`config.mk`:
```
export PLATFORM = asap7
export DESIGN_NAME = pc_unit
export DESIGN_NICKNAME = d
export VERILOG_FILES = /design/src/rtl/pc_unit.sv
export SDC_FILE = /design/constraint.sdc
export NUM_CORES = 1
export LEC_CHECK = 0
export ABC_AREA = 1
export BUFFER_PORTS_ARGS = -buffer_cell BUFx3_ASAP7_75t_R
export CAP_MARGIN = 20
export CORE_ASPECT_RATIO = 1.2
export CORE_MARGIN = 1.5
export CORE_UTILIZATION = 30
export CORNER = WC
export DETAILED_ROUTE_END_ITERATION = 8
export PLACE_DENSITY = 0.6
export SLEW_MARGIN = 40
export SYNTH_ARGS = -nofsm -noshare
export SYNTH_HDL_FRONTEND = slang
export SYNTH_SLANG_ARGS = --single-unit
```
`constraint.sdc`:
```
# times in ps, capacitances in fF
create_clock -name clk -period 332 [get_ports clk]
set_clock_uncertainty 10 [all_clocks]
set_input_delay 33.2 -clock clk [delete_from_list [all_inputs] [get_ports clk]]
set_output_delay 33.2 -clock clk [all_outputs]
set_load 10 [all_outputs]
```
`src/rtl/pc_unit.sv`:
```
// Program counter: selects jump > branch > buffered redirect > sequential adder result; one-cycle update.
// Holds while stall or !imem_ready; redirects seen during a hold are buffered (one entry, latest wins).
module pc_unit #(
  parameter int                 WIDTH    = 32,
  parameter logic [WIDTH-1:0]   RESET_PC = '0,
  parameter int                 INC      = 4
) (
  input  logic             clk,
  input  logic             rst,
  input  logic [WIDTH-1:0] adder_out,
  output logic [WIDTH-1:0] adder_a,
  output logic [WIDTH-1:0] adder_b,
  input  logic             stall,
  input  logic             imem_ready,
  input  logic             br_taken,
  input  logic [WIDTH-1:0] br_target,
  input  logic             jump,
  input  logic [WIDTH-1:0] jump_target,
  output logic [WIDTH-1:0] pc,
  output logic             pc_valid,
  output logic             redirect_pending,
  output logic             misalign
);

  typedef enum logic [1:0] {
    BOOT  = 2'd0,
    RUN   = 2'd1,
    FAULT = 2'd2
  } state_t;

  state_t           state, state_n;
  logic [WIDTH-1:0] pc_n;
  logic             pend_vld, pend_vld_n;
  logic [WIDTH-1:0] pend_target, pend_target_n;

  logic             advance;
  logic             live;
  logic [WIDTH-1:0] live_target;
  logic [WIDTH-1:0] sel_target;

  assign advance     = (state == RUN) && imem_ready && !stall;
  assign live        = jump || br_taken;
  assign live_target = jump ? jump_target : br_target;
  assign sel_target  = live ? live_target : (pend_vld ? pend_target : adder_out);

  always_ff @(posedge clk or negedge rst) begin
    if (!rst) begin
      state       <= BOOT;
      pc          <= RESET_PC;
      pend_vld    <= 1'b0;
      pend_target <= '0;
    end else begin
      state       <= state_n;
      pc          <= pc_n;
      pend_vld    <= pend_vld_n;
      pend_target <= pend_target_n;
    end
  end

  always_comb begin
    state_n       = state;
    pc_n          = pc;
    pend_vld_n    = pend_vld;
    pend_target_n = pend_target;
    case (state)
      BOOT: begin
        state_n = RUN;
      end
      RUN: begin
        if (advance) begin
          pend_vld_n = 1'b0;
          // a misaligned target freezes pc at its last good value
          if (sel_target[1:0] != 2'b00) begin
            state_n = FAULT;
          end else begin
            pc_n = sel_target;
          end
        end else if (live) begin
          pend_vld_n    = 1'b1;
          pend_target_n = live_target;
        end
      end
      FAULT: begin
        pend_vld_n = 1'b0;
      end
      default: begin
        state_n    = BOOT;
        pend_vld_n = 1'b0;
      end
    endcase
  end

  // all status outputs come straight from registers, so no input reaches them combinationally
  assign pc_valid         = (state == RUN);
  assign misalign         = (state == FAULT);
  assign redirect_pending = pend_vld;
  assign adder_a          = pc;
  assign adder_b          = WIDTH'(INC);

endmodule
```
`asap7_excerpts/config.mk`:
```
# Some lines of asap7/config.mk
# The design's config.mk overrides what is set with ?=.
export DONT_USE_CELLS          = *x1p*_ASAP7* *xp*_ASAP7*
export DONT_USE_CELLS          += SDF* ICG*
export IO_PLACER_H             ?= M4
export IO_PLACER_V             ?= M5
export MIN_ROUTING_LAYER       ?= M2
export MIN_CLK_ROUTING_LAYER   ?= M4
export MAX_ROUTING_LAYER       ?= M7
```
`asap7_excerpts/tech.lef`:
```
# Some lines of asap7/lef/asap7_tech_1x_201209.lef
LAYER M1
  TYPE ROUTING ;
  DIRECTION VERTICAL ;
  PITCH 0.036 ;
  WIDTH 0.018 ;
END M1
LAYER M2
  TYPE ROUTING ;
  DIRECTION HORIZONTAL ;
  WIDTH 0.018 ;
  PITCH 0.045 0.036 ;
END M2
LAYER M3
  TYPE ROUTING ;
  DIRECTION VERTICAL ;
  PITCH 0.036 ;
  WIDTH 0.018 ;
END M3
LAYER M4
  TYPE ROUTING ;
  DIRECTION HORIZONTAL ;
  PITCH 0.048 ;
  WIDTH 0.024 ;
END M4
LAYER M5
  TYPE ROUTING ;
  DIRECTION VERTICAL ;
  PITCH 0.048 ;
  WIDTH 0.024 ;
END M5
LAYER M6
  TYPE ROUTING ;
  DIRECTION HORIZONTAL ;
  PITCH 0.064 ;
  WIDTH 0.032 ;
END M6
LAYER M7
  TYPE ROUTING ;
  DIRECTION VERTICAL ;
  PITCH 0.064 ;
  WIDTH 0.032 ;
  TYPE ROUTING ;
  DIRECTION VERTICAL ;
END M7
# Some lines of asap7/lef/asap7sc7p5t_28_R_1x_220121a.lef
SITE asap7sc7p5t
  CLASS CORE ;
  SIZE 0.054 BY 0.270 ;
END asap7sc7p5t
```
`asap7_excerpts/setRC.tcl`:
```
# Some lines of asap7/setRC.tcl
# Resistance in kohm and capacitance in fF, per um of wire. Final timing uses extracted values instead.
set_layer_rc -layer M2 -resistance 4.62311E-02 -capacitance 1.84542E-01
set_layer_rc -layer M3 -resistance 3.63251E-02 -capacitance 1.53955E-01
set_layer_rc -layer M4 -resistance 2.03083E-02 -capacitance 1.89434E-01
set_layer_rc -layer M5 -resistance 1.93005E-02 -capacitance 1.71593E-01
set_layer_rc -layer M6 -resistance 1.18619E-02 -capacitance 1.76146E-01
set_layer_rc -layer M7 -resistance 1.25311E-02 -capacitance 1.47030E-01
set_wire_rc -signal -resistance 3.23151E-02 -capacitance 1.73323E-01
set_wire_rc -clock -resistance 5.13971E-02 -capacitance 1.44549E-01
```
`asap7_excerpts/cells.lib`:
```
/* Excerpt of the cell library that the flow read, with its values unchanged. Cells: for some kinds
   of gate, the type with the most total area after synthesis of run 1. It also covers part of the
   worst setup path after synthesis of run 1. Some of that path's arcs have their delay table, in
   full. Further tables are examples, with their first few index points only. Units and nominal
   conditions, the same in each file, are given once. Other cells, attributes and tables are
   omitted. */
/* asap7/lib/NLDM/asap7sc7p5t_AO_RVT_SS_nldm_211120.lib.gz */
library (asap7sc7p5t_AO_RVT_SS_nldm_211120) {
  delay_model : table_lookup;
  capacitive_load_unit (1,ff);
  leakage_power_unit : "1pW";
  time_unit : "1ps";
  voltage_unit : "1V";
  input_threshold_pct_fall : 50;
  input_threshold_pct_rise : 50;
  nom_temperature : 100;
  nom_voltage : 0.63;
  output_threshold_pct_fall : 50;
  output_threshold_pct_rise : 50;
  slew_lower_threshold_pct_fall : 10;
  slew_lower_threshold_pct_rise : 10;
  slew_upper_threshold_pct_fall : 90;
  slew_upper_threshold_pct_rise : 90;
  operating_conditions (PVT_0P63V_100C) {
    process : 1;
    temperature : 100;
    voltage : 0.63;
  }
  lu_table_template (delay_template_7x7_x1) {
    variable_1 : input_net_transition;
    variable_2 : total_output_net_capacitance;
  }
  cell (AO21x1_ASAP7_75t_R) {
    area : 0.08748;
    pin (Y) {
      direction : output;
      function : "(A1 * A2) + (B)";
      timing () {
        related_pin : "A1";
        timing_sense : positive_unate;
        timing_type : combinational;
        cell_rise (delay_template_7x7_x1) {
          index_1 ("5, 10, 20, 40, 80, 160, 320");
          index_2 ("0.72, 1.44, 2.88, 5.76, 11.52, 23.04, 46.08");
          values ( \
            "24.5304, 29.7503, 39.3674, 57.954, 94.8345, 168.413, 315.498", \
            "25.7857, 31.0087, 40.6244, 59.2217, 96.1066, 169.678, 316.783", \
            "28.2136, 33.4025, 43.0214, 61.6233, 98.5143, 172.119, 319.191", \
            "32.5675, 37.8214, 47.4855, 66.1337, 103.036, 176.653, 323.738", \
            "39.0299, 44.3527, 54.1674, 73.0159, 109.924, 183.499, 330.598", \
            "48.1095, 53.6806, 63.6344, 82.4647, 119.665, 193.247, 340.393", \
            "60.5537, 66.573, 76.9538, 95.9927, 133.193, 206.819, 354.409" \
          );
        }
      }
    }
    pin (A1) {
      direction : input;
      capacitance : 0.514506;
    }
    pin (A2) {
      direction : input;
      capacitance : 0.528252;
    }
    pin (B) {
      direction : input;
      capacitance : 0.529141;
    }
  }
  cell (AOI211x1_ASAP7_75t_R) {
    area : 0.17496;
    leakage_power () {
      value : 1473.67;
    }
    pin (Y) {
      direction : output;
      function : "(!A1 * !B * !C) + (!A2 * !B * !C)";
    }
    pin (A1) {
      direction : input;
      capacitance : 0.760731;
    }
    pin (A2) {
      direction : input;
      capacitance : 0.842862;
    }
    pin (B) {
      direction : input;
      capacitance : 0.820116;
    }
    pin (C) {
      direction : input;
      capacitance : 0.904409;
    }
  }
}
/* asap7/lib/NLDM/asap7sc7p5t_INVBUF_RVT_SS_nldm_220122.lib.gz */
library (asap7sc7p5t_INVBUF_RVT_SS_nldm_211120) {
  lu_table_template (delay_template_7x7_x1) {
    variable_1 : input_net_transition;
    variable_2 : total_output_net_capacitance;
  }
  cell (BUFx2_ASAP7_75t_R) {
    area : 0.0729;
    leakage_power () {
      value : 1885.9;
    }
    pin (Y) {
      direction : output;
      function : "A";
    }
    pin (A) {
      direction : input;
      capacitance : 0.5065;
    }
  }
  cell (BUFx3_ASAP7_75t_R) {
    area : 0.08748;
    pin (Y) {
      direction : output;
      function : "A";
      timing () {
        related_pin : "A";
        timing_sense : positive_unate;
        timing_type : combinational;
        cell_rise (delay_template_7x7_x1) {
          index_1 ("5, 10, 20, 40, 80, 160, 320");
          index_2 ("1.44, 2.88, 5.76, 11.52, 23.04, 46.08, 92.16");
          values ( \
            "21.6123, 25.3873, 32.0785, 44.7256, 69.5331, 118.873, 217.384", \
            "23.3848, 27.1437, 33.8478, 46.5008, 71.3093, 120.657, 219.173", \
            "27.1431, 30.8771, 37.5719, 50.2205, 75.0318, 124.384, 222.905", \
            "33.8486, 37.6256, 44.2903, 56.9299, 81.7746, 131.14, 229.669", \
            "43.5504, 47.4832, 54.324, 67.0602, 91.8163, 141.166, 239.709", \
            "57.0291, 61.3566, 68.4197, 81.1013, 105.991, 155.123, 253.688", \
            "75.1665, 80.082, 87.7301, 100.672, 125.284, 174.562, 273.628" \
          );
        }
      }
    }
    pin (A) {
      direction : input;
      capacitance : 0.587707;
    }
  }
  cell (INVx2_ASAP7_75t_R) {
    area : 0.05832;
    pin (Y) {
      direction : output;
      function : "!A";
      timing () {
        related_pin : "A";
        timing_sense : negative_unate;
        timing_type : combinational;
        cell_rise (delay_template_7x7_x1) {
          index_1 ("5, 10, 20, 40, 80, 160, 320");
          index_2 ("1.44, 2.88, 5.76, 11.52, 23.04, 46.08, 92.16");
          values ( \
            "9.24584, 13.9292, 23.2217, 41.7422, 78.5059, 152.194, 299.513", \
            "10.9434, 15.7006, 24.985, 43.476, 80.2601, 153.899, 301.223", \
            "14.43, 19.3887, 28.6687, 47.0249, 83.9176, 157.628, 304.745", \
            "19.1038, 26.0429, 36.1645, 54.5015, 91.3986, 164.954, 312.827", \
            "25.2373, 34.8508, 49.1032, 69.9361, 106.631, 179.957, 326.987", \
            "33.0349, 46.119, 65.9546, 95.3076, 137.415, 210.504, 357.275", \
            "42.7588, 60.8245, 88.3944, 128.872, 187.182, 271.311, 419" \
          );
        }
      }
    }
    pin (A) {
      direction : input;
      capacitance : 1.10936;
    }
  }
}
/* asap7/lib/NLDM/asap7sc7p5t_SEQ_RVT_SS_nldm_220123.lib */
library (asap7sc7p5t_SEQ_RVT_SS_nldm_220123) {
  power_lut_template (passive_power_template_7x1) {
    variable_1 : input_transition_time;
  }
  cell (DFFASRHQNx1_ASAP7_75t_R) {
    area : 0.37908;
    leakage_power () {
      value : 4004.39;
    }
    pin (QN) {
      direction : output;
      function : "IQN";
    }
    pin (CLK) {
      direction : input;
      capacitance : 0.433982;
      internal_power () {
        when : "(!D * !RESETN * !SETN * !QN)";
        rise_power (passive_power_template_7x1) {
          index_1 ("5, 10, 20");
          values ( \
            "0.212268, 0.210696, 0.208206" \
          );
        }
      }
    }
    pin (D) {
      direction : input;
      capacitance : 0.527811;
    }
    pin (RESETN) {
      direction : input;
      capacitance : 0.704025;
    }
    pin (SETN) {
      direction : input;
      capacitance : 1.02641;
    }
    ff (IQN,IQNN) {
      clear : "!SETN";
      clocked_on : "CLK";
      next_state : "!D";
      preset : "!RESETN";
    }
  }
}
/* asap7/lib/NLDM/asap7sc7p5t_SIMPLE_RVT_SS_nldm_211120.lib.gz */
library (asap7sc7p5t_SIMPLE_RVT_SS_nldm_211120) {
  power_lut_template (power_template_7x7_x1) {
    variable_1 : input_transition_time;
    variable_2 : total_output_net_capacitance;
  }
  cell (NAND2x1_ASAP7_75t_R) {
    area : 0.08748;
    leakage_power () {
      value : 1019.9;
    }
    pin (Y) {
      direction : output;
      function : "(!A) + (!B)";
      internal_power () {
        related_pin : "B";
        rise_power (power_template_7x7_x1) {
          index_1 ("5, 10");
          index_2 ("0.72, 1.44, 2.88");
          values ( \
            "0.154834, 0.159677, 0.1632", \
            "0.148475, 0.154539, 0.158739" \
          );
        }
      }
    }
    pin (A) {
      direction : input;
      capacitance : 0.924899;
    }
    pin (B) {
      direction : input;
      capacitance : 0.924444;
    }
  }
  cell (NOR2x1_ASAP7_75t_R) {
    area : 0.08748;
    leakage_power () {
      value : 1352.53;
    }
    pin (Y) {
      direction : output;
      function : "(!A * !B)";
    }
    pin (A) {
      direction : input;
      capacitance : 0.940205;
    }
    pin (B) {
      direction : input;
      capacitance : 0.955654;
    }
  }
}
```
Word-level counts from Yosys, hierarchy flattened --
Index checks and enable logic that the tools add are counted.
Word-level totals: register bits after elaboration 67, input port bits 102, output and inout bits 99, word-level logic and storage cells 32
Operators by class: equality and inequality tests 5, mux-type cells 9, bitwise gates (word level) 4, reduce and logical (&&, ||, !) cells 10
Operators with widths (number):
- 2-to-1 mux 32 bit | 3
- AND reduction 3 bit | 3
- case mux 2 bit (3 select lines) | 1
- 2-to-1 mux 2 bit | 2
- != test 2 x 1 -> 1 bit (second input constant) | 2
- NOT 1 bit | 4
- != test 3 x 1 -> 1 bit (second input constant) | 1
- equality test 2 x 1 -> 1 bit (second input constant) | 1
- equality test 2 bit (second input constant) | 1
- logical AND 1 bit | 2
- zero test 2 bit | 1
- 2-to-1 mux 1 bit | 2
- case mux 1 bit (2 select lines) | 1
- AND reduction 2 bit | 1
- nonzero test 2 bit | 1
- zero test 1 bit | 1
- logical OR 1 bit | 1

Depth between registers and ports, before layout --
Gate-level depths: netlist of run 1.
depth in word-level cells 6, mapped depth 9, mapped depth without buffers 7

Least setup slack after synthesis of run 1 --
Ideal clock, no wire load.
path kind reg-to-reg, start point register state[0], end point register pend_target[10], library setup time 34.7 ps, arrival 373.5 ps, data required time 287.3 ps, slack -86.2 ps, cell stages (with the launch flop) 8, path buffers 2, clock period less this slack 418.2 ps, path through DFFASRHQNx1 -> INVx2 -> NAND2x1 -> INVx2 -> AND3x1 -> BUFx3 -> BUFx2 -> AO21x1
Between the ends: word-level cells in the longest chain between the ends 5
Ends and longest elaborated chain:
- start, declared | line 31 | state_t state, state_n;
- start signal, assigned | line 53 | state <= state_n;
- equality test 2 x 1 -> 1 bit (*)
- named net pc_valid | line 20 | output logic pc_valid,
- logical AND 1 bit (2 in a row) | line 41 | assign advance = (state == RUN) && imem_ready && !stall;
- NOT 1 bit (no line)
- AND reduction 3 bit (no line) (*)
- end signal, assigned | line 56 | pend_target <= pend_target_n;
- end, declared | line 34 | logic [WIDTH-1:0] pend_target, pend_target_n;
The timed path passes the listed nets; every way through them passes the cells marked *. A chain may end at the register's enable or synchronous reset.

Final worst setup path of run 1 --
start point register pend_vld (netlist: redirect_pending), end point register pc[28] (netlist: adder_a[28])
Between the ends: word-level cells in the longest chain between the ends 5
Ends and longest elaborated chain:
- start, declared | line 33 | logic pend_vld, pend_vld_n;
- start signal, assigned | line 55 | pend_vld <= pend_vld_n;
- 2-to-1 mux 32 bit (*) (2 in a row) | line 44 | assign sel_target = live ? live_target : (pend_vld ? pend_target : adder_out);
- nonzero test 2 bit | line 73 | if (sel_target[1:0] != 2'b00) begin
- NOT 1 bit (no line)
- AND reduction 3 bit (no line)
- end signal, assigned | line 54 | pc <= pc_n;
- end, declared | line 19 | output logic [WIDTH-1:0] pc,
Mark *: on every way between the ends. The rest lies on a longest branch, timed or not.

The excerpt's cells in the synthesized netlist of run 1 --
Instances and area:
- DFFASRHQNx1 | number 67, area 25.398 µm²
- NAND2x1 | number 118, area 10.323 µm²
- BUFx2 | number 85, area 6.196 µm²
- NOR2x1 | number 68, area 5.949 µm²
- AOI211x1 | number 29, area 5.074 µm²
- AO21x1 | number 32, area 2.799 µm²
- BUFx3 | number 7, area 0.612 µm²
- INVx2 | number 4, area 0.233 µm²
- other types (17) | number 200, area 15.951 µm²
- all cells | number 610, area 72.536 µm²

Slew, load and delay along the worst setup path after synthesis of run 1 --
Ideal clock, no wire load.
Launch: path kind reg-to-reg, launch clock arrival 0.0 ps
Arcs:
- DFFASRHQNx1 | arc CLK->QN, transitions rise->fall, input transition 0.0 ps, load capacitance 1.58 fF, cell delay 89.2 ps, arrival at the output 89.2 ps
- INVx2 | arc A->Y, transitions fall->rise, input transition 46.3 ps, load capacitance 1.88 fF, cell delay 22.3 ps, arrival at the output 111.6 ps
- NAND2x1 | arc B->Y, transitions rise->fall, input transition 26.1 ps, load capacitance 2.05 fF, cell delay 21.8 ps, arrival at the output 133.4 ps
- INVx2 | arc A->Y, transitions fall->rise, input transition 30.1 ps, load capacitance 13.04 fF, cell delay 55.7 ps, arrival at the output 189.0 ps
- AND3x1 | arc A->Y, transitions rise->rise, input transition 95.5 ps, load capacitance 1.09 fF, cell delay 56.9 ps, arrival at the output 246.0 ps
- BUFx3 | arc A->Y, transitions rise->rise, input transition 27.5 ps, load capacitance 8.11 fF, cell delay 45.2 ps, arrival at the output 291.2 ps
- BUFx2 | arc A->Y, transitions rise->rise, input transition 44.4 ps, load capacitance 5.15 fF, cell delay 50.8 ps, arrival at the output 342.0 ps
- AO21x1 | arc A1->Y, transitions rise->rise, input transition 42.4 ps, load capacitance 0.53 fF, cell delay 31.6 ps, arrival at the output 373.5 ps
At the end point: arrival 373.5 ps, data required time 287.3 ps, slack -86.2 ps

==> results of run 1 <==
-- worst register-to-register path, stage by stage (launching register included) --
cell and delay, ps:
DFFASRHQNx1 105, BUFx6f 45, NOR3x1 26, OAI21x1 22, AOI21x1 37, BUFx10 60
NAND2x1 28, NAND2x1 21
-- metal layers --
metal,wire (µm),global-route usage
M7,0,0
M3,803,0.1183
M2,664,0.1327
M6,0,0
M4,146,0.02638
M5,135,0.03040
-- area by class of cell --
cell class              count  area (µm²)
fillers                  1306       135.0
tie cells                  99       4.330
inverters                 107       4.972
well taps                 124       3.616
multi-input cells         336       36.81
clock buffers              14       1.779
repair buffers            264       24.74
clock inverters             2      0.1604
flip-flops and latches     67       25.40
-- kinds of logic (layout without fill, tap and decap cells) --
kind of cell           Yosys count  count (layout)  share of synthesized area
buffers and inverters          205             387                     0.1733
and+or+nand+nor                202             202                     0.2557
AOI/OAI and AO/OA              134             134                     0.2197
DFF                             67              67                     0.3502
other                            2              99                   0.001206
-- how the worst max path moves through the flow --
stage / slack [ps] / endpoint / start
finish: -47 / adder_a[28]$_DFFE_PN0P_ / redirect_pending$_DFFE_PN0P_
global route: -59 / pc_valid / state[1]$_DFFE_PN0P_
CTS: -45 / pc_valid / state[1]$_DFFE_PN0P_
detailed placement: -50 / adder_a[19]$_DFFE_PN0P_ / redirect_pending$_DFFE_PN0P_
global placement: -44 / adder_a[10]$_DFFE_PN0P_ / jump
floorplan: -55 / pend_target[1]$_DFFE_PN0P_ / state[1]$_DFFE_PN0P_
-- state kept, by name, indices dropped and copies added (netlist names) --
| signal | count |
|---|---|
| pend_target | 32 |
| state | 2 |
| redirect_pending | 1 |
| adder_a | 32 |
-- per-stage QoR --
stage	cells	util	power, µW	cell area, µm²
5_1_grt	1013	0.4299	434.4	101.8
3_3_place_gp	949	0.3975	266.0	94.14
2_1_floorplan	707	-	233.1	80.10
3_5_place_dp	949	0.3975	266.1	94.14
6_report	1013	0.4299	418.6	101.8
4_1_cts	1008	0.4255	421.7	100.8
-- power by group --
group	switching (µW)	internal, µW	total [µW]	leakage (µW)
registers	0.628	135	136	0.165
logic	82.8	49.4	133	1.15
clock network	69.1	79.9	149	0.0343
-- cells in the final DEF (no fill, tap or decap), drive strengths merged --
master | synthesis | layout
AOI21 | 33 | 33
OR2 | 1 | 1
BUF | 98 | 278
TIEHI | 1 | 68
AOI211 | 29 | 29
NAND3 | 2 | 2
AOI22 | 1 | 1
OA21 | 33 | 33
INV | 107 | 109
NOR2 | 69 | 69
OAI21 | 5 | 5
DFFASRHQN | 67 | 67
AO21 | 32 | 32
NOR3 | 2 | 2
TIELO | 1 | 31
NAND2 | 127 | 127
OA211 | 1 | 1
AND3 | 1 | 1
-- what timing repair did --
item                                    CTS  global route
hold endpoints to repair                 97             1
pin swaps                                 6             2
resized for setup                        36            24
cloned                                    1             0
endpoints found under the setup margin   70            84
hold buffers                             39             1
setup buffers                             3             4
==> flow_metrics.env, run 1 <==
export IMPL_min_path_cells=5
export IMPL_coreArea_um2=236.8
export IMPL_ys_seq_elements=67
export IMPL_grt_max_degree=40
export IMPL_place_hpwl_mm=1.379
export IMPL_gr_total_overflow=0
export IMPL_startpoint_type="register"
export IMPL_hold_start="br_target[13]"
export IMPL_yosysUniqueCellTypes=25
export IMPL_netlist_area_um2=72.54
export IMPL_die_w_um=17.19
export IMPL_ys_top_cells_by_count="NAND2x1 (118), INVx1 (102), BUFx2 (85)"
export IMPL_via_per_inst=5.511
export IMPL_r2r_end="adder_a[28]$_DFFE_PN0P_"
export IMPL_grt_pass1_vias=5412
export IMPL_h_tree_depth=3
export IMPL_syn_to_final_growth_pct=40.36
export IMPL_hold_slack_ps=3.644
export IMPL_path_clk_slew_ps=36
export IMPL_gp_congestion=0.5326
export IMPL_synth_ff_type="DFFASRHQNx1"
export IMPL_synth_top_area_cell="DFFASRHQNx1"
export IMPL_syn_avg_cell_area_um2=0.1189
export IMPL_r2r_start="redirect_pending$_DFFE_PN0P_"
export IMPL_min_to="pend_target[13]$_DFFE_PN0P_"
export IMPL_wl_per_cell_um=1.728
export IMPL_slew_viol_final=0
export IMPL_io_buffers=168
export IMPL_seq_area_frac_synth=0.3502
export IMPL_violations="setup timing"
export IMPL_setup_viol=69
export IMPL_yosys_top_cells_area="DFFASRHQNx1 (35%), NAND2x1 (14%), BUFx2 (8.5%)"
export IMPL_end_kind="register"
export IMPL_worstRegToRegCells=7
export IMPL_die_area_um2=344.4
export IMPL_start_util=0.3063
export IMPL_cp_slowest_cell="DFFASRHQNx1"
export IMPL_cap_violations=0
export IMPL_drt_iter0_drc=36
export IMPL_cp_arrival_ps=434
export IMPL_max_stage_delay_ps=105
export IMPL_critPathBufInv=2
export IMPL_cp_depth=7
export IMPL_grt_pass1_wl_mm=2.797
export IMPL_worstPathMaxFanout=15
export IMPL_run_status="finished, violations left"
export IMPL_nNetsFinal=986
export IMPL_cellLeakagePower_uw=1.350
export IMPL_crit_top_cell="NAND2x1"
export IMPL_setup_slack_ps=-47.11
export IMPL_drtAntennaViolNets=0
export IMPL_fin_crit_ps=379.1
export IMPL_worstMarginPinSlew_ps=165.6
export IMPL_clock_path_buffers=2
export IMPL_vias=5583
export IMPL_cts_tree="done"
export IMPL_max_slew_margin=0.4826
export IMPL_cts_root_buffer="BUFx4"
export IMPL_clock_sinks=67
export IMPL_critPathRequiredTime_ps=387
export IMPL_crit_family="buffers and inverters"
export IMPL_first_pass_iters=3
export IMPL_final_layout_size_suffix_gt1_frac=0.4196
export IMPL_cp_cell_sequence="BUFx6f -> NOR3x1 -> OAI21x1 -> AOI21x1 -> BUFx10 -> NAND2x1 -> NAND2x1"
export IMPL_async_reset_ff_frac=1.000
export IMPL_drt_wl_total_mm=1.750
export IMPL_io_pins=201
export IMPL_core_rowCount=62
export IMPL_post_place_ws_ps=-49.67
export IMPL_vdd_drop_max_mv=1.462
export IMPL_rsz0062_at_grt="true"
export IMPL_hold_viol=0
export IMPL_clk_insertion_delay_late_ps=92
export IMPL_p_per_area_nw_per_um2=4111
export IMPL_yosys_warnings=1
export IMPL_drc_errors=0
export IMPL_timing_fmax_mhz=2638
export IMPL_synth_top_cell_area_share=0.3502
export IMPL_grt_total_usage=0.06256
export IMPL_worst_r2r_setup_slack_ps=-47
export IMPL_finalCritPeriodShare=1.142
export IMPL_antenna_cells=0
export IMPL_die_y_um=20.03
export IMPL_worstSetupPathType="register to register"
export IMPL_yosysMostFrequentCell="NAND2x1"
export IMPL_synth_cells=610
export IMPL_numCtsBuffers=9
export IMPL_hp_class="input pin to register"
export IMPL_finalSetupTns_ps=-2705
Power figures use the tool's default switching activity.
==> inputs of run 2 (changes only) <==
Settings changed: MAX_ROUTING_LAYER set to M5.
==> flow_metrics.env, run 2 (same netlist as run 1, synthesis figures left out) <==
export IMPL_cap_violations=0
export IMPL_core_rowCount=62
export IMPL_gr_total_overflow=0
export IMPL_max_slew_margin=0.4910
export IMPL_h_tree_depth=3
export IMPL_wl_per_cell_um=1.734
export IMPL_vias=5618
export IMPL_vdd_drop_max_mv=1.199
export IMPL_finalCritPeriodShare=1.132
export IMPL_clk_insertion_delay_late_ps=93
export IMPL_grt_max_degree=27
export IMPL_finalSetupTns_ps=-2486
export IMPL_run_status="finished, violations left"
export IMPL_gp_congestion=0.5943
export IMPL_end_kind="primary output"
export IMPL_die_area_um2=344.4
export IMPL_final_cell_mix="BUFx3 (155), INVx1 (96), NAND2x1 (87), BUFx2 (70), TIEHIx1 (68)"
export IMPL_rsz0062_at_grt="true"
export IMPL_p_total_uw=406.7
export IMPL_grt_total_usage=0.08185
export IMPL_fin_crit_ps=375.8
export IMPL_post_dp_cell_area_um2=94.46
export IMPL_cp_arrival_ps=333
export IMPL_first_pass_iters=4
export IMPL_numCtsBuffers=9
export IMPL_clock_path_buffers=2
export IMPL_path_clk_slew_ps=37
export IMPL_drt_wl_total_mm=1.772
export IMPL_drtAntennaViolNets=0
export IMPL_syn_to_final_growth_pct=42.92
export IMPL_setup_slack_ps=-43.76
export IMPL_worstPathMaxFanout=2
export IMPL_drc_errors=0
export IMPL_cts_root_buffer="BUFx4"
export IMPL_setup_viol=69
export IMPL_worstSetupPathType="register to primary output"
export IMPL_startpoint_type="register"
export IMPL_hp_class="input pin to register"
export IMPL_io_pins=201
export IMPL_coreArea_um2=236.8
export IMPL_violations="setup timing"
export IMPL_antenna_cells=0
export IMPL_place_hpwl_mm=1.385
export IMPL_die_y_um=20.03
export IMPL_die_w_um=17.19
export IMPL_io_buffers=168
export IMPL_worstMarginPinSlew_ps=162.9
export IMPL_layout_commonest_cell="BUFx3"
export IMPL_stdcell_area_um2=103.7
export IMPL_grt_pass1_wl_mm=2.778
export IMPL_slew_viol_final=0
export IMPL_cellLeakagePower_uw=1.403
export IMPL_p_per_area_nw_per_um2=3924
export IMPL_critPathRequiredTime_ps=289
export IMPL_drt_iter0_drc=43
export IMPL_final_layout_size_suffix_gt1_frac=0.4332
export IMPL_cts_tree="done"
export IMPL_clock_sinks=67
export IMPL_via_per_inst=5.497
export IMPL_timing_fmax_mhz=2661
export IMPL_start_util=0.3063
export IMPL_nNetsFinal=995
export IMPL_hold_viol=0
export IMPL_grt_pass1_vias=5608
export IMPL_post_place_ws_ps=-49.07
export IMPL_hold_slack_ps=3.683
-- run 2: cell count changes in the layout (fill, tap and decap cells not counted), sizes merged --
cell and change:
INV +3, BUF +6
-- run 2: through the flow --
| stage | instances | util |
|---|---|---|
| 6_report | 1022 | 0.4377 |
| 3_3_place_gp | 949 | 0.3989 |
| 4_1_cts | 1015 | 0.4314 |
| 3_5_place_dp | 949 | 0.3989 |
| 5_1_grt | 1022 | 0.4377 |
| 2_1_floorplan | 707 | - |
-- run 2: path summary, 6_finish.rpt --
| check | cells past startpoint | slack [ps] | end | start |
|---|---|---|---|---|
| max in group asynchronous | 5 | 230 | pend_target[10]$_DFFE_PN0P_ | rst |
| max reg2reg | 8 | -43 | adder_a[18]$_DFFE_PN0P_ | redirect_pending$_DFFE_PN0P_ |
| min reg2reg | 2 | 97 | adder_a[1]$_DFFE_PN0P_ | adder_a[1]$_DFFE_PN0P_ |
| min | 6 | 4 | adder_a[28]$_DFFE_PN0P_ | br_target[28] |
| min in group asynchronous | 5 | 20 | adder_a[13]$_DFFE_PN0P_ | rst |
| max | 6 | -44 | pc_valid | state[0]$_DFFE_PN0P_ |
-- run 2: worst max-delay path, stage by stage (launching register included) --
cell and delay, ps:
DFFASRHQNx1 103, INVx2 26, NAND2x2 18, BUFx6f 31, INVx5 10, BUFx6f 23
BUFx12f 26
-- run 2: area by class of cell --
cell class / instances / area, µm²
Clock inverter: 5 / 0.4228
Clock buffer: 11 / 1.298
Fill cell: 1281 / 133.2
Timing Repair Buffer: 273 / 26.27
Tie cell: 99 / 4.330
Tap cell: 124 / 3.616
Multi-Input combinational cell: 336 / 37.32
Sequential cell: 67 / 25.40
Inverter: 107 / 5.001
-- run 2: routing by layer --
metal / GRT usage / wire [µm] / vias up
M7: - / 0 / -
M6: - / 0 / 0
M5: 0.03685 / 163 / 0
M4: 0.02122 / 115 / 119
M3: 0.1171 / 798 / 285
M2: 0.1350 / 695 / 2954
M1: - / - / 2260
-- run 2: what timing repair did --
item / in CTS / in global routing
gates cloned: 2 / 0
pin swaps: 1 / 9
hold buffers: 41 / 5
setup buffers: 8 / 3
resized for setup: 48 / 33
setup endpoints to repair: 69 / 88
endpoints found under the hold margin: 96 / 5
-- run 2: power by group --
| group | total, µW | internal [µW] | switching (µW) |
|---|---|---|---|
| combinational | 136 | 51.3 | 83.9 |
| sequential | 136 | 135 | 0.656 |
| clock | 134 | 61.7 | 72.5 |
| total | 407 | 248 | 157 |
==> inputs of run 3 (changes only) <==
Settings changed: BUFFER_PORTS_ARGS -buffer_cell BUFx3_ASAP7_75t_R to -buffer_cell BUFx2_ASAP7_75t_R.
Clock period 332 ps to 310 ps, I/O delays scaled along.
==> flow_metrics.env, run 3 (same netlist as run 1, synthesis figures left out) <==
export IMPL_grt_max_degree=35
export IMPL_place_hpwl_mm=1.381
export IMPL_worstMarginPinSlew_ps=136.8
export IMPL_drtAntennaViolNets=0
export IMPL_grt_pass1_vias=5615
export IMPL_cts_root_buffer="BUFx4"
export IMPL_timing_fmax_mhz=2628
export IMPL_setup_viol=70
export IMPL_first_pass_iters=3
export IMPL_violations="setup timing"
export IMPL_end_kind="register"
export IMPL_wl_per_cell_um=1.773
export IMPL_clock_path_buffers=2
export IMPL_post_dp_cell_area_um2=91.74
export IMPL_cp_arrival_ps=435
export IMPL_p_comb_frac=0.333
export IMPL_clock_sinks=67
export IMPL_path_clk_slew_ps=35
export IMPL_r2r_start="state[0]$_DFFE_PN0P_"
export IMPL_worst_r2r_setup_slack_ps=-71
export IMPL_clk_insertion_delay_late_ps=92
export IMPL_coreArea_um2=236.8
export IMPL_hp_class="input pin to register"
export IMPL_r2r_end="pend_target[16]$_DFFE_PN0P_"
export IMPL_min_to="pend_target[26]$_DFFE_PN0P_"
export IMPL_max_slew_margin=0.5724
export IMPL_setup_slack_ps=-70.59
export IMPL_worstPathMaxFanout=6
export IMPL_route_m4_wl_um=119
export IMPL_numCtsBuffers=9
export IMPL_start_util=0.3063
export IMPL_via_per_inst=5.502
export IMPL_final_layout_size_suffix_gt1_frac=0.4837
export IMPL_cts_tree="done"
export IMPL_startpoint_type="register"
export IMPL_syn_to_final_growth_pct=50.33
export IMPL_drt_wl_total_mm=1.847
export IMPL_drt_iter0_drc=38
export IMPL_grt_total_usage=0.08325
export IMPL_drc_errors=0
export IMPL_rsz0062_at_grt="true"
export IMPL_dr_wl_m3_um=858
export IMPL_nFillCells=1242
export IMPL_antenna_cells=0
export IMPL_finalSetupTns_ps=-4236
export IMPL_fin_crit_ps=380.6
export IMPL_io_buffers=168
export IMPL_io_pins=201
export IMPL_critPathRequiredTime_ps=364
export IMPL_p_clk_frac=0.330
export IMPL_vias=5733
export IMPL_gp_congestion=0.5696
export IMPL_cellLeakagePower_uw=1.681
export IMPL_stdcell_area_um2=109.0
export IMPL_m2_length_um=713
export IMPL_vdd_drop_max_mv=1.405
export IMPL_layout_commonest_cell="BUFx2"
export IMPL_min_path_cells=5
export IMPL_seq_power_share=0.337
export IMPL_swShare=0.3800
export IMPL_core_rowCount=62
export IMPL_worstSetupPathType="register to register"
export IMPL_grt_pass1_wl_mm=2.810
export IMPL_finalCritPeriodShare=1.228
export IMPL_h_tree_depth=3
export IMPL_p_int_uw=267.6
export IMPL_worstRegToRegCells=9
export IMPL_run_status="finished, violations left"
export IMPL_gr_total_overflow=0
export IMPL_final_cell_mix="BUFx2 (181), NAND2x1 (85), BUFx6f (85), INVx1 (70), TIEHIx1 (68)"
export IMPL_die_area_um2=344.4
export IMPL_hold_viol=0
export IMPL_cap_violations=0
export IMPL_die_w_um=17.19
export IMPL_hold_start="jump_target[26]"
export IMPL_nNetsFinal=1015
export IMPL_die_y_um=20.03
export IMPL_p_per_area_nw_per_um2=3983
export IMPL_slew_viol_final=0
export IMPL_switching_power_uw=165.0
-- run 3: cell count changes in the layout (fill, tap and decap cells not counted), sizes merged --
| cell | change |
|---|---|
| INV | -2 |
| BUF | +21 |
| AND3 | +1 |
-- run 3: worst max-delay path, cell delays in order (launching register included) --
cell and delay (ps):
DFFASRHQNx1 98, INVx2 23, NAND2x2 24, BUFx6f 31, INVx5 10, BUFx2 28
AND3x4 54, BUFx12f 35, NOR2x2 13, AO21x1 26
-- run 3: worst max-delay path by stage --
stage | start | to | slack [ps] | cells past startpoint
after floorplan | state[1]$_DFFE_PN0P_ | pend_target[1]$_DFFE_PN0P_ | -77 | 7
after global placement | state[0]$_DFFE_PN0P_ | adder_a[23]$_DFFE_PN0P_ | -71 | 9
after detailed placement | state[0]$_DFFE_PN0P_ | adder_a[23]$_DFFE_PN0P_ | -76 | 9
after CTS | state[1]$_DFFE_PN0P_ | pc_valid | -65 | 4
after global routing | state[0]$_DFFE_PN0P_ | pc_valid | -80 | 6
final | state[0]$_DFFE_PN0P_ | pend_target[16]$_DFFE_PN0P_ | -71 | 9
-- run 3: final cells by class --
cell class / count / area [µm²] / area share
Clock inverter: 3 / 0.2333 / 0.002139
Tap cell: 124 / 3.616 / 0.03316
Inverter: 107 / 5.380 / 0.04934
Clock buffer: 13 / 1.473 / 0.01350
Tie cell: 99 / 4.330 / 0.03971
Sequential cell: 67 / 25.40 / 0.2329
Timing Repair Buffer: 292 / 30.49 / 0.2796
Multi-Input combinational cell: 337 / 38.13 / 0.3496
-- run 3: metal layers --
layer | track usage | up-vias | part of all wire
M1 | - | 2302 | -
M2 | 0.1361 | 3024 | 0.39
M3 | 0.1214 | 286 | 0.46
M4 | 0.02077 | 121 | 0.064
M5 | 0.03651 | 0 | 0.084
M6 | - | 0 | 0
M7 | - | - | 0
-- run 3: repair_timing --
item | 4_1_cts | 5_1_grt
endpoints found under the setup margin | 133 | 130
hold buffers | 35 | 5
gates resized for setup | 270 | 35
gates cloned | 4 | 3
pin swaps | 6 | 8
hold endpoints to repair | 69 | 3
setup buffers | 4 | 31
-- run 3: power by group through the flow --
stage | clock (µW) | sequential [µW] | combinational (µW)
5_1_grt | 154 | 146 | 152
2_1_floorplan | 0 | 150 | 99.6
6_report | 143 | 146 | 145
3_5_place_dp | 0 | 150 | 127
3_3_place_gp | 0 | 150 | 127
4_1_cts | 146 | 146 | 142
-- run 3: through the flow --
stage / hold WS (ps) / utilization / setup WS (ps) / power (µW) / instances
final: 2.723 / 0.4604 / -70.59 / 434.4 / 1042
after detailed placement: 37.91 / 0.3873 / -76.50 / 277.3 / 945
after floorplan: -7.248 / - / -76.59 / 249.6 / 707
after global placement: 36.88 / 0.3873 / -71.42 / 277.0 / 945
after CTS: 0.2210 / 0.4406 / -64.90 / 434.4 / 1004
after global routing: 0.2673 / 0.4604 / -80.16 / 451.8 / 1042
